[src/rtl/serial_bcd_add_ctrl_pkg.sv]
// Shared constants, state encoding and digit helpers for the serial BCD adder.
package serial_bcd_add_ctrl_pkg;

  localparam int DIGIT_W = 4;
  localparam logic [3:0] BCD_MAX = 4'd9;
  localparam logic [3:0] CORR_VAL = 4'b0110;

  typedef enum logic [2:0] {
    ST_IDLE  = 3'd0,
    ST_ADD   = 3'd1,
    ST_CHECK = 3'd2,
    ST_CORR  = 3'd3,
    ST_DONE  = 3'd4
  } state_t;

  function automatic logic digit_gt_max(input logic [3:0] d);
    return (d > BCD_MAX);
  endfunction

endpackage

[src/rtl/serial_bcd_add_ctrl_fa.sv]
// Single-bit full adder; the whole BCD datapath is serialised through one instance.
module serial_bcd_add_ctrl_fa (
  input  logic a,
  input  logic b,
  input  logic cin,
  output logic s,
  output logic cout
);

  assign s    = a ^ b ^ cin;
  assign cout = (a & b) | (cin & (a ^ b));

endmodule

[src/rtl/serial_bcd_add_ctrl.sv]
// Bit-serial packed-BCD adder: one full adder, LSB first, with per-digit +6 correction
// performed serially through the same adder.
module serial_bcd_add_ctrl
  import serial_bcd_add_ctrl_pkg::*;
#(
  parameter int DIGITS = 4
) (
  input  logic                      clk,
  input  logic                      rst_n,
  input  logic                      start,
  input  logic [DIGIT_W*DIGITS-1:0] a,
  input  logic [DIGIT_W*DIGITS-1:0] b,
  output logic                      busy,
  output logic                      done,
  output logic [DIGIT_W*DIGITS-1:0] sum,
  output logic                      cout,
  output logic                      invalid
);

  localparam int W     = DIGIT_W * DIGITS;
  localparam int IDX_W = (DIGITS > 1) ? $clog2(DIGITS) : 1;

  state_t             state_r;
  logic [W-1:0]       a_sr_r;
  logic [W-1:0]       b_sr_r;
  logic [3:0]         dig_r;
  logic [3:0]         corr_sr_r;
  logic               carry_r;
  logic [1:0]         bit_idx_r;
  logic [IDX_W-1:0]   dig_idx_r;

  logic fa_a_s, fa_b_s, fa_s_s, fa_cout_s;
  logic in_invalid_s;
  logic last_digit_s;

  serial_bcd_add_ctrl_fa u_fa (
    .a    (fa_a_s),
    .b    (fa_b_s),
    .cin  (carry_r),
    .s    (fa_s_s),
    .cout (fa_cout_s)
  );

  // During correction the adder sees the partial digit and the +6 constant instead of operands.
  always_comb begin
    fa_a_s = a_sr_r[0];
    fa_b_s = b_sr_r[0];
    if (state_r == ST_CORR) begin
      fa_a_s = dig_r[0];
      fa_b_s = corr_sr_r[0];
    end else begin
      fa_a_s = a_sr_r[0];
      fa_b_s = b_sr_r[0];
    end
  end

  // Flag any non-BCD digit on the operands presented with start.
  always_comb begin
    in_invalid_s = 1'b0;
    for (int i = 0; i < DIGITS; i++) begin
      in_invalid_s = in_invalid_s
                   | digit_gt_max(a[i*DIGIT_W +: DIGIT_W])
                   | digit_gt_max(b[i*DIGIT_W +: DIGIT_W]);
    end
  end

  assign last_digit_s = (dig_idx_r == IDX_W'(DIGITS - 1));

  // Control FSM and datapath registers; every output is registered here.
  always_ff @(posedge clk) begin
    if (!rst_n) begin
      state_r   <= ST_IDLE;
      a_sr_r    <= '0;
      b_sr_r    <= '0;
      dig_r     <= 4'd0;
      corr_sr_r <= 4'd0;
      carry_r   <= 1'b0;
      bit_idx_r <= 2'd0;
      dig_idx_r <= '0;
      busy      <= 1'b0;
      done      <= 1'b0;
      sum       <= '0;
      cout      <= 1'b0;
      invalid   <= 1'b0;
    end else begin
      case (state_r)
        ST_IDLE: begin
          done <= 1'b0;
          if (start) begin
            a_sr_r    <= a;
            b_sr_r    <= b;
            carry_r   <= 1'b0;
            bit_idx_r <= 2'd0;
            dig_idx_r <= '0;
            invalid   <= in_invalid_s;
            busy      <= 1'b1;
            state_r   <= ST_ADD;
          end else begin
            state_r <= ST_IDLE;
          end
        end
        ST_ADD: begin
          a_sr_r    <= {1'b0, a_sr_r[W-1:1]};
          b_sr_r    <= {1'b0, b_sr_r[W-1:1]};
          dig_r     <= {fa_s_s, dig_r[3:1]};
          carry_r   <= fa_cout_s;
          bit_idx_r <= bit_idx_r + 2'd1;
          if (bit_idx_r == 2'd3) begin
            state_r <= ST_CHECK;
          end else begin
            state_r <= ST_ADD;
          end
        end
        ST_CHECK: begin
          bit_idx_r <= 2'd0;
          carry_r   <= 1'b0;
          if (carry_r || digit_gt_max(dig_r)) begin
            corr_sr_r <= CORR_VAL;
            state_r   <= ST_CORR;
          end else begin
            sum[dig_idx_r*DIGIT_W +: DIGIT_W] <= dig_r;
            if (last_digit_s) begin
              state_r <= ST_DONE;
            end else begin
              dig_idx_r <= dig_idx_r + IDX_W'(1);
              state_r   <= ST_ADD;
            end
          end
        end
        ST_CORR: begin
          dig_r     <= {fa_s_s, dig_r[3:1]};
          corr_sr_r <= {1'b0, corr_sr_r[3:1]};
          bit_idx_r <= bit_idx_r + 2'd1;
          if (bit_idx_r == 2'd3) begin
            // Correction carry is dropped; a corrected digit always carries into the next.
            sum[dig_idx_r*DIGIT_W +: DIGIT_W] <= {fa_s_s, dig_r[3:1]};
            carry_r <= 1'b1;
            if (last_digit_s) begin
              state_r <= ST_DONE;
            end else begin
              dig_idx_r <= dig_idx_r + IDX_W'(1);
              state_r   <= ST_ADD;
            end
          end else begin
            carry_r <= fa_cout_s;
            state_r <= ST_CORR;
          end
        end
        ST_DONE: begin
          cout    <= carry_r;
          done    <= 1'b1;
          busy    <= 1'b0;
          state_r <= ST_IDLE;
        end
        default: begin
          busy    <= 1'b0;
          done    <= 1'b0;
          state_r <= ST_IDLE;
        end
      endcase
    end
  end

endmodule

[config.mk]
export PLATFORM = ihp-sg13g2
export DESIGN_NAME = serial_bcd_add_ctrl
export DESIGN_NICKNAME = d
export VERILOG_FILES = /design/src/rtl/serial_bcd_add_ctrl_pkg.sv /design/src/rtl/serial_bcd_add_ctrl_fa.sv /design/src/rtl/serial_bcd_add_ctrl.sv
export SDC_FILE = /design/constraint.sdc
export NUM_CORES = 1
export LEC_CHECK = 0
export BUFFER_PORTS_ARGS = -buffer_cell sg13g2_buf_2
export CAP_MARGIN = 15
export CORE_MARGIN = 22
export CORE_UTILIZATION = 50
export CTS_CLUSTER_DIAMETER = 50
export DETAILED_ROUTE_END_ITERATION = 12
export PLACE_DENSITY = 0.72
export RECOVER_POWER = 25
export SYNTH_ARGS = -nofsm -noshare
export SYNTH_HDL_FRONTEND = slang
export SYNTH_SLANG_ARGS = --single-unit
[constraint.sdc]
create_clock -name clk -period 1.8 [get_ports clk]
set_input_delay 0.27 -clock clk [delete_from_list [all_inputs] [get_ports clk]]
set_output_delay 0.27 -clock clk [all_outputs]
set_load 0.005 [all_outputs]
# Word-level counts from Yosys, hierarchy flattened
# Cells that the tools add are included.
[totals]
wordCells = 99
regBits = 68
in_bits = 35
output_inout_bits = 20
[classes]
n_addsub = 3
n_bitwise = 13
reduce_logical = 17
shifts = 3
n_mux = 31
n_eq_ne = 10
magnitude_cmp = 9
[op_table]
columns = ["cell", "count"]
rows = [
  ["one-hot mux 16 bit (2 select lines)", 3],
  ["indexed part select 4 x 34 -> 16 bit", 2],
  ["2-to-1 mux 16 bit", 4],
  ["> comparator 4 bit (second input constant)", 9],
  ["negation 4 -> 34 bit", 1],
  ["variable shift 4 x 34 -> 16 bit (first input constant)", 1],
  ["bitwise mux 16 bit", 2],
  ["one-hot mux 2 bit (3 select lines)", 2],
  ["one-hot mux 3 bit (4 select lines)", 1],
  ["AND reduction 2 bit", 6],
  ["2-to-1 mux 2 bit", 5],
  ["2-to-1 mux 3 bit", 3],
  ["bitwise OR 1 bit", 8],
  ["one-hot mux 4 bit (2 select lines)", 1],
  ["equality test 3 x 2 -> 1 bit (second input constant)", 2],
  ["2-to-1 mux 1 bit", 6],
  ["inequality test 2 bit (second input constant)", 3],
  ["nonzero test 3 bit", 2],
  ["adder 2 x 1 -> 2 bit (second input constant)", 2],
  ["equality test 2 bit (second input constant)", 2],
  ["2-to-1 mux 4 bit", 1],
  ["one-hot mux 1 bit (2 select lines)", 2],
  ["one-hot mux 1 bit (4 select lines)", 1],
  ["AND reduction 4 bit", 1],
  ["other kinds (13)", 16],
]

# Longest topological paths before layout
# Gate-level depths: netlist (run 1).
[logic_depth]
word_depth = 8
ltp_mapped = 8
depth_no_buf = 5

# By module
# Synthesis (run 1) repeated with hierarchy kept, for this count alone.
[unflattened]
cells_unflattened = 380
area_unflattened_um2 = 6377.5
[by_module_without_submodules]
columns = ["mod", "n_inst", "area_per_inst_um2", "cells_each", "seq_area_each_um2"]
rows = [
  ["serial_bcd_add_ctrl", 1, 6324.8, 375, 3282.2],
  ["serial_bcd_add_ctrl_fa", 1, 52.6, 5, 0.0],
]

# Least setup slack after synthesis (run 1)
# OpenSTA, ideal clock, no wires.
[synth_timing]
kind = "reg2reg"
start = "reg state_r[2]"
end = "reg sum[11]"
slack_ns = 0.717
stages_incl_launch_ff = 8
setup_time_ns = 0.129
t_arrival_ns = 0.954
period_less_slack_ns = 1.083
required_time_ns = 1.671
cell_sequence = "dfrbpq_1 nand2b_1 buf_4 nor2_2 a22oi_1 buf_4 nand3b_1 o21ai_1"
[synth_between]
elab_chain_len = 8
elab_cells_between_ends = 14
cone_classes = "eq/ne (4); shift (1); mux (5); bitwise (2); reduce/logical (2)"
[synth_lines]
columns = ["item", "line", "rtl"]
rows = [
  ["from (decl)", "serial_bcd_add_ctrl.sv:23", "state_t state_r;"],
  ["from (signal assigned)", "serial_bcd_add_ctrl.sv:72", "state_r <= ST_IDLE;"],
  ["from (signal assigned)", "serial_bcd_add_ctrl.sv:97", "state_r <= ST_ADD;"],
  ["from (signal assigned)", "serial_bcd_add_ctrl.sv:99", "state_r <= ST_IDLE;"],
  ["equality test 3 x 2 -> 1 bit", "serial_bcd_add_ctrl.sv:48, serial_bcd_add_ctrl.sv:86", ""],
  ["2-to-1 mux 1 bit", "serial_bcd_add_ctrl.sv:48", "if (state_r == ST_CORR) begin"],
  ["XOR 1 bit (2 in series)", "serial_bcd_add_ctrl_fa.sv:10", "assign s = a ^ b ^ cin;"],
  ["indexed part select 4 x 34 -> 16 bit", "serial_bcd_add_ctrl.sv:136", "sum[dig_idx_r*DIGIT_W +: DIGIT_W] <= {fa_s_s, dig_r[3:1]};"],
  ["bitwise mux 16 bit", "serial_bcd_add_ctrl.sv:136", ""],
  ["2-to-1 mux 16 bit", "serial_bcd_add_ctrl.sv:134", "if (bit_idx_r == 2'd3) begin"],
  ["one-hot mux 16 bit (2 select lines)", "serial_bcd_add_ctrl.sv:86", "case (state_r)"],
  ["to (signal, indexed assignment)", "serial_bcd_add_ctrl.sv:121", "sum[dig_idx_r*DIGIT_W +: DIGIT_W] <= dig_r;"],
  ["to (signal, indexed assignment)", "serial_bcd_add_ctrl.sv:136", ""],
  ["to (decl)", "serial_bcd_add_ctrl.sv:15", "output logic [DIGIT_W*DIGITS-1:0] sum,"],
]
# Parallel ways exist; a longest one is shown, timed or not. The select of a mux whose other input is x is not followed.
# A chain may end at the register's enable or synchronous reset.

# Worst setup path in the final report (run 1)
[layout_timing]
start = "reg state_r[2]"
end = "reg sum[9]"
# Same word-level chain as after synthesis.

==> results_dict.tcl, run 1 <==
set metrics [dict create \
    status "finished, violations left" \
    violations "fanout limit" \
    die_width_um 157 \
    hpwl_um 8960 \
    clk_pin_slew_ps 30 \
    globalplace.congestion 0.498 \
    synth_area_um2 6430 \
    cpPeakStageDelay_ps 260 \
    synth_sequential_area_ratio 0.511 \
    viasPerCell 5.46 \
    powerDensity_nw_per_um2 444 \
    crit_type "reg -> reg" \
    diodes 0 \
    wl_per_cell_um 21.4 \
    layout.nets 564 \
    grt_max_degree 17 \
    antenna_found_initial 0 \
    path_cells "nand2b_1, nor2_2, a22oi_1, buf_1, nor2_1, mux2_1" \
    die_area_um2 24800 \
    cts_buffers 17 \
    nFillCells 659 \
    cts_buffer_depth 2 \
    dr.pass1.iters 4 \
    cts_hold_buf 0 \
    die_h_um 157 \
    place_area_um2 7430 \
    critPathLaunch "state_r[2]" \
    ant_nets 0 \
    htreeDepth 4 \
    max-vdd-ir-drop_mv 7.54 \
    ys_types 27 \
    synth_top_cells_by_count "dfrbpq_1, o21ai_1, a21oi_1" \
    fin_setup_tns_ps 0 \
    route.metal3.wl_um 4850 \
    hold_path_startpoint "a[15]" \
    cts_tree "done" \
    cp.arrival_ps 1760 \
    hold_ws_ps 139 \
    synth-seq-cells 67 \
    tightest_slew_ps 322 \
    crit_buf_inv 1 \
    postCtsSetupBuffers 0 \
    drt_iter0_markers 143 \
    period_share 0.858 \
    p_leak_nw 322 \
    hp-class "in -> reg" \
    synth_flop_cell "dfrbpq_1" \
    drive_gt1_frac 0.111 \
    nWellTaps 0 \
    min_period_ps 1540 \
    io_pins 55 \
    cap_violations 0 \
    drv_fanout 1 \
    wl_metal4_um 210 \
    slew_headroom 0.872 \
    crit_required_ps 2010 \
    start_kind "flop" \
    synth_most_common_cell "dfrbpq_1" \
    grt_pass1_wl_um 18400 \
    via_count 2948 \
    synth_top_area_cell "dfrbpq_1" \
    yosysTopAreaCellShare 0.511 \
    syn_avg_cell_area_um2 16.9 \
    skew_ps 4.92 \
    path_delay_family "simple AND/OR/NAND/NOR gates" \
    crit_path_end_kind "flop" \
    r2r_start "state_r[2]" \
    cts.repair.resized 0 \
    rows 29 \
    slowest_stage "nand2b_1" \
    maxUsedRoutingLayer "Metal4" \
    hold_viol_final 0 \
    cts.sinks 67 \
    synth_top_cells_by_area "dfrbpq_1, mux2_1, o21ai_1" \
    grt_pass1_vias 3064 \
    port-buffer-count 54 \
    grt.overflow.total 0 \
    drv_slew 0 \
    path_max_fanout 8 \
    wl_metal2_um 6460 \
    fin_util 0.633 \
    fin_area_um2 7860 \
    postSynthCellCount 381 \
    initial_core_util 0.518 \
    drc 0 \
    fmax_mhz 647 \
    rsz0062_at_grt "no" \
    clk_latency_ps 330 \
    grtUsageTotal 0.0668 \
    totalWireLength_um 11500 \
    core-area_um2 12400 \
    yosys_warnings 1 \
    setup_violations 0 \
    area_growth_pct 22.4 \
    cts-root-buf "buf_4" \
]
[area by class of cell]
type | instances | area, um2 | area share
tie cells | 67 | 486 | 0.0618
clock buffers | 17 | 392 | 0.0498
inverters | 7 | 39.9 | 0.00508
multi-input cells | 279 | 2870 | 0.365
clock inverters | 13 | 70.8 | 0.00900
flip-flops and latches | 67 | 3280 | 0.417
repair buffers | 90 | 722 | 0.0918
[cells in the final DEF, fill, tap and decap left out, drive strengths merged]
cell type    n
buf        107
dfrbpq      67
tiehi       67
o21ai       58
a21oi       54
nand2       51
mux2        42
inv         20
nor2        19
and2        17
nand2b       7
nand3        6
xnor2        4
nand3b       4
nor3         3
a21o         3
nor2b        3
a221oi       2
nand4        2
a22oi        1
xor2         1
or2          1
nor4         1
[stage by stage]
step / cells / setup slack, ps / power, W
after floorplan: 447 / 717 / 0.00231
after global placement: 510 / 309 / 0.00238
after detailed placement: 510 / 261 / 0.00239
after CTS: 540 / 240 / 0.00352
after global routing: 540 / 118 / 0.00363
final: 540 / 255 / 0.00349
[logic make-up after synthesis]
family,synth area share
other,0.00113
and+or+nand+nor,0.147
buffers and inverters,0.0415
AOI/OAI and AO/OA,0.170
DFF,0.511
xor gates and xnor gates,0.0113
muxes,0.119
[sequential cells by signal (all words and copies together) (netlist names)]
register,flops
a_sr_r,16
done,1
sum,16
dig_idx_r,2
corr_sr_r,3
bit_idx_r,2
invalid,1
carry_r,1
state_r,3
dig_r,4
busy,1
b_sr_r,16
cout,1
[worst min-delay path: stages]
cell	delay [ps]
buf_2	70
nand3_1	40
a21oi_1	50
[worst paths after layout]
path / endpoint / slack, ps / cells past startpoint
setup / recovery: sum[9] / 260 / 6
hold / removal: a_sr_r[15] / 140 / 3
setup reg to reg: sum[9] / 260 / 6
hold reg to reg: corr_sr_r[0] / 300 / 2
[power breakdown]
part | internal [W] | switching [W]
combinational | 0.000113 | 0.000135
sequential | 0.00209 | 0.0000245
clock | 0.000691 | 0.000437
[routing by layer]
metal,vias to the layer above,global-route usage
Metal1,1610,-
Metal2,1299,0.178
Metal3,39,0.0990
Metal4,0,0
Metal5,-,0
Power figures use the tool's default switching activity.
==> run 2: changes to the inputs <==
SYNTH_HIERARCHICAL = 1   (was not set)
==> results_dict.tcl, run 2 <==
set metrics [dict create \
    cp.depth 7 \
    final_cell_mix "dfrbpq_1, tiehi, a21oi_1, nor2_1, buf_1" \
    via_count 2919 \
    reg2reg_depth 7 \
    wl_per_cell_um 21.3 \
    setup_violations 0 \
    drive_gt1_frac 0.123 \
    syn_avg_cell_area_um2 16.8 \
    viasPerCell 5.46 \
    max-vdd-ir-drop_mv 3.39 \
    cts-root-buf "buf_4" \
    multi_input_area_um2 2850 \
    start_kind "flop" \
    cts_tree "done" \
    synth_top_cells_by_count "dfrbpq_1, a21oi_1, nor2_1" \
    cts_hold_buf 0 \
    timing.final.ws_setup_ps 374 \
    grt_max_degree 17 \
    p_leak_nw 313 \
    antenna_found_initial 0 \
    crit_buf_inv 1 \
    dr.pass1.iters 4 \
    synth_top_cells_by_area "dfrbpq_1, mux2_1, a21oi_1" \
    totalWireLength_um 11400 \
    initial_core_util 0.516 \
    fin_setup_tns_ps 0 \
    io_pins 55 \
    layout.nets 559 \
    crit_path_end_kind "flop" \
    crit_required_ps 2010 \
    hold_viol_final 0 \
    diodes 0 \
    core-area_um2 12400 \
    hpwl_um 8910 \
    cp.arrival_ps 1630 \
    cts.sinks 67 \
    drv_slew 0 \
    cpPeakStageDelay_ps 250 \
    period_share 0.792 \
    reg_top3 "a_sr_r (16), b_sr_r (16), sum (16)" \
    synth-seq-cells 67 \
    fin_util 0.633 \
    hold_ws_ps 132 \
    yosys_warnings 4 \
    fmax_mhz 701 \
    path_cells "nand3b_1, buf_1, mux2_1, xnor2_1, mux2_1, nor3_1, nor3_1" \
    die_width_um 157 \
    nWellTaps 0 \
    hp-class "in -> reg" \
    cts_buffers 17 \
    rsz0062_at_grt "no" \
    grt.overflow.total 0 \
    slew_headroom 0.829 \
    postCtsSetupBuffers 0 \
    synth_flop_cell "dfrbpq_1" \
    globalplace.congestion 0.510 \
    min_period_ps 1430 \
    postSynthCellCount 380 \
    clk_pin_slew_ps 30 \
    slowest_stage "dfrbpq_1" \
    drv_fanout 1 \
    ff_latch_area_um2 3280 \
    clk_latency_ps 330 \
    violations "fanout limit" \
    path_delay_family "multiplexers" \
    die_area_um2 24600 \
    cts.repair.resized 0 \
    grtUsageTotal 0.0662 \
    crit_type "reg -> reg" \
    htreeDepth 4 \
    nFillCells 694 \
    skew_ps 4.46 \
    grt_pass1_wl_um 18300 \
    cap_violations 0 \
    finalPower_w 0.00352 \
    synth_top_area_cell "dfrbpq_1" \
    status "finished, violations left" \
    drt_iter0_markers 117 \
    port-buffer-count 54 \
    yosysTopAreaCellShare 0.515 \
    grt_pass1_vias 3026 \
    synth_area_um2 6380 \
    place_ws_ps 392 \
    drc 0 \
    synth_sequential_area_ratio 0.515 \
    worst_hold_path.num_cells 3 \
    cts_buffer_depth 2 \
    synth_most_common_cell "dfrbpq_1" \
    area_growth_pct 22.6 \
    ant_nets 0 \
    die_h_um 157 \
    path_max_fanout 8 \
    powerDensity_nw_per_um2 450 \
    rows 29 \
    tightest_slew_ps 428 \
    ys_types 29 \
]
run 2: power by group:
group / switching, W / internal, W / total, W
clock: 0.000429 / 0.000690 / 0.00112
sequential: 0.0000231 / 0.00209 / 0.00212
combinational: 0.000142 / 0.000143 / 0.000285
run 2: final cells by class:
class,count,area share
Clock buffer,17,0.0501
Clock inverter,13,0.00905
Inverter,5,0.00348
Multi-Input combinational cell,284,0.365
Sequential cell,67,0.420
Tie cell,67,0.0622
Timing Repair Buffer,82,0.0909
run 2: worst paths after layout:
| check | start | endpoint | slack, ps |
|---|---|---|---|
| max | state_r[2] | sum[7] | 370 |
| min reg2reg | busy | busy | 280 |
| max reg2reg | state_r[2] | sum[7] | 370 |
| min | a[15] | a_sr_r[15] | 130 |
run 2: worst reg2reg max path, delay by kind of cell (launching register included):
| family | cells | stage delay (ps) |
|---|---|---|
| flip-flops | 1 | 250 |
| AND/OR/NAND/NOR | 3 | 310 |
| XOR/XNOR | 1 | 120 |
| multiplexers | 2 | 410 |
| buffers and inverters | 1 | 210 |
run 2: logic make-up after synthesis:
| group | count (synthesis) | share of synthesized area |
|---|---|---|
| multiplexers | 36 | 0.103 |
| XOR/XNOR | 3 | 0.00683 |
| other | 1 | 0.00114 |
| AO/OA/AOI/OAI | 83 | 0.123 |
| buffers and inverters | 28 | 0.0361 |
| flip-flops | 67 | 0.515 |
| AND/OR/NAND/NOR | 162 | 0.215 |
run 2: stage by stage:
stage          instances  area [um2]
2_1_floorplan        446        6860
3_3_place_gp         505        7400
3_5_place_dp         505        7400
4_1_cts              535        7860
5_1_grt              535        7820
6_report             535        7820
run 2: routing by layer:
layer   vias to the layer above  global-route usage  wire length, um  share of wire
Metal1                     1581                   -                -              -
Metal3                       51               0.106             5080           0.45
Metal5                        -                   0               18         0.0016
Metal4                        2             0.00133              302          0.026
Metal2                     1285               0.165             6000           0.53
==> run 3: changes to the inputs <==
clock period = 1.4 ns   (was 1.8 ns; I/O delays follow)
==> results_dict.tcl, run 3 (synthesis gave the netlist of run 2 again) <==
set metrics [dict create \
    cp.arrival_ps 1480 \
    hold_viol_final 0 \
    tightest_slew_ps 304 \
    totalWireLength_um 11600 \
    hold_end "b_sr_r[15]" \
    rows 29 \
    path_delay_family "simple AND/OR/NAND/NOR gates" \
    hpwl_um 9100 \
    hp-class "in -> reg" \
    path_max_fanout 8 \
    drc 0 \
    grtUsageTotal 0.0669 \
    fin_setup_tns_ps 0 \
    die_area_um2 24600 \
    final_cell_mix "dfrbpq_1, tiehi, buf_1, a21oi_1, nor2_1" \
    slew_headroom 0.879 \
    cts_tree "done" \
    grt.overflow.total 0 \
    clk_latency_ps 330 \
    grt_pass1_vias 3087 \
    reg_top3 "a_sr_r (16), b_sr_r (16), sum (16)" \
    worst_hold_path.num_cells 3 \
    crit_path_end_kind "flop" \
    crit_required_ps 1600 \
    globalplace.congestion 0.513 \
    reg2reg_to "sum[15]" \
    port-buffer-count 54 \
    cts_buffer_depth 2 \
    crit_buf_inv 2 \
    drv_slew 0 \
    hold_ws_ps 63.1 \
    place_ws_ps 121 \
    crit_top_cell "buf_1" \
    drive_gt1_frac 0.121 \
    violations "fanout limit" \
    cts_hold_buf 0 \
    path_cells "buf_1, buf_1, a21o_1, nand3_1, nor2b_1, nor3_1" \
    fmax_mhz 780 \
    reg2reg_depth 6 \
    crit_type "reg -> reg" \
    min_period_ps 1280 \
    setup_violations 0 \
    timing.final.ws_setup_ps 119 \
    fin_util 0.645 \
    die_h_um 157 \
    powerDensity_nw_per_um2 571 \
    cap_violations 0 \
    grt_max_degree 17 \
    die_width_um 157 \
    start_kind "flop" \
    area_growth_pct 25.0 \
    max-vdd-ir-drop_mv 10.2 \
    ff_latch_area_um2 3280 \
    rsz0062_at_grt "no" \
    cts.repair.resized 0 \
    grt_pass1_wl_um 18400 \
    r2r_slack_ps 120 \
    postCtsSetupBuffers 0 \
    cts.sinks 67 \
    wl_per_cell_um 21.0 \
    finalPower_w 0.00455 \
    drv_fanout 1 \
    initial_core_util 0.516 \
    slowest_stage "nand3_1" \
    cts_buffers 17 \
    viasPerCell 5.42 \
    via_count 2991 \
    ant_nets 0 \
    r2r_start "state_r[0]" \
    nFillCells 670 \
    p_leak_nw 310 \
    cts-root-buf "buf_4" \
    status "finished, violations left" \
    core-area_um2 12400 \
    io_pins 55 \
    nWellTaps 0 \
    cpPeakStageDelay_ps 270 \
    skew_ps 2.84 \
    drt_iter0_markers 133 \
    period_share 0.915 \
    multi_input_area_um2 2860 \
    hold_path_startpoint "b[15]" \
    diodes 0 \
    dr.pass1.iters 4 \
    htreeDepth 4 \
    clk_pin_slew_ps 30 \
    layout.nets 576 \
    antenna_found_initial 0 \
]
run 3: cell count changes in the layout (fill, tap and decap cells not counted), sizes merged:
cell and delta:
buf +17
run 3: power breakdown:
part	internal, W	switching (W)
registers	0.00269	0.0000285
clock network	0.000889	0.000558
logic	0.000197	0.000189
run 3: metal layers:
layer / routed length (um) / track usage / vias to the layer above
Metal2: 6290 / 0.172 / 1329
Metal5: 0 / 0 / -
Metal1: - / - / 1615
Metal3: 5050 / 0.104 / 47
Metal4: 230 / 0 / 0
run 3: worst min-delay path: cells and delay by family:
kind | cells | cell delay (ps)
buffers and inverters | 1 | 60
AO/OA/AOI/OAI | 1 | 50
AND/OR/NAND/NOR | 1 | 40
run 3: metrics by stage:
stage               cells  area (um2)
detailed placement    522        7550
global placement      522        7550
finish                552        7970
global route          552        7970
CTS                   552        8010
floorplan             446        6860
run 3: final cells by class:
class / instances / area share
timing repair buffer: 99 / 0.108
sequential: 67 / 0.412
tie: 67 / 0.0610
multi-input combinational: 284 / 0.358
clock buffer: 17 / 0.0491
inverter: 5 / 0.00341
clock inverter: 13 / 0.00887
run 3: how the worst max path moves through the flow:
stage	cells after the start	to	startpoint	slack, ps
after global placement	6	sum[15]	state_r[0]	130
after global routing	6	sum[15]	state_r[0]	9
after detailed placement	6	sum[15]	state_r[0]	120
final	6	sum[15]	state_r[0]	120
after CTS	6	sum[15]	state_r[0]	100
after floorplan	8	sum[7]	state_r[2]	90
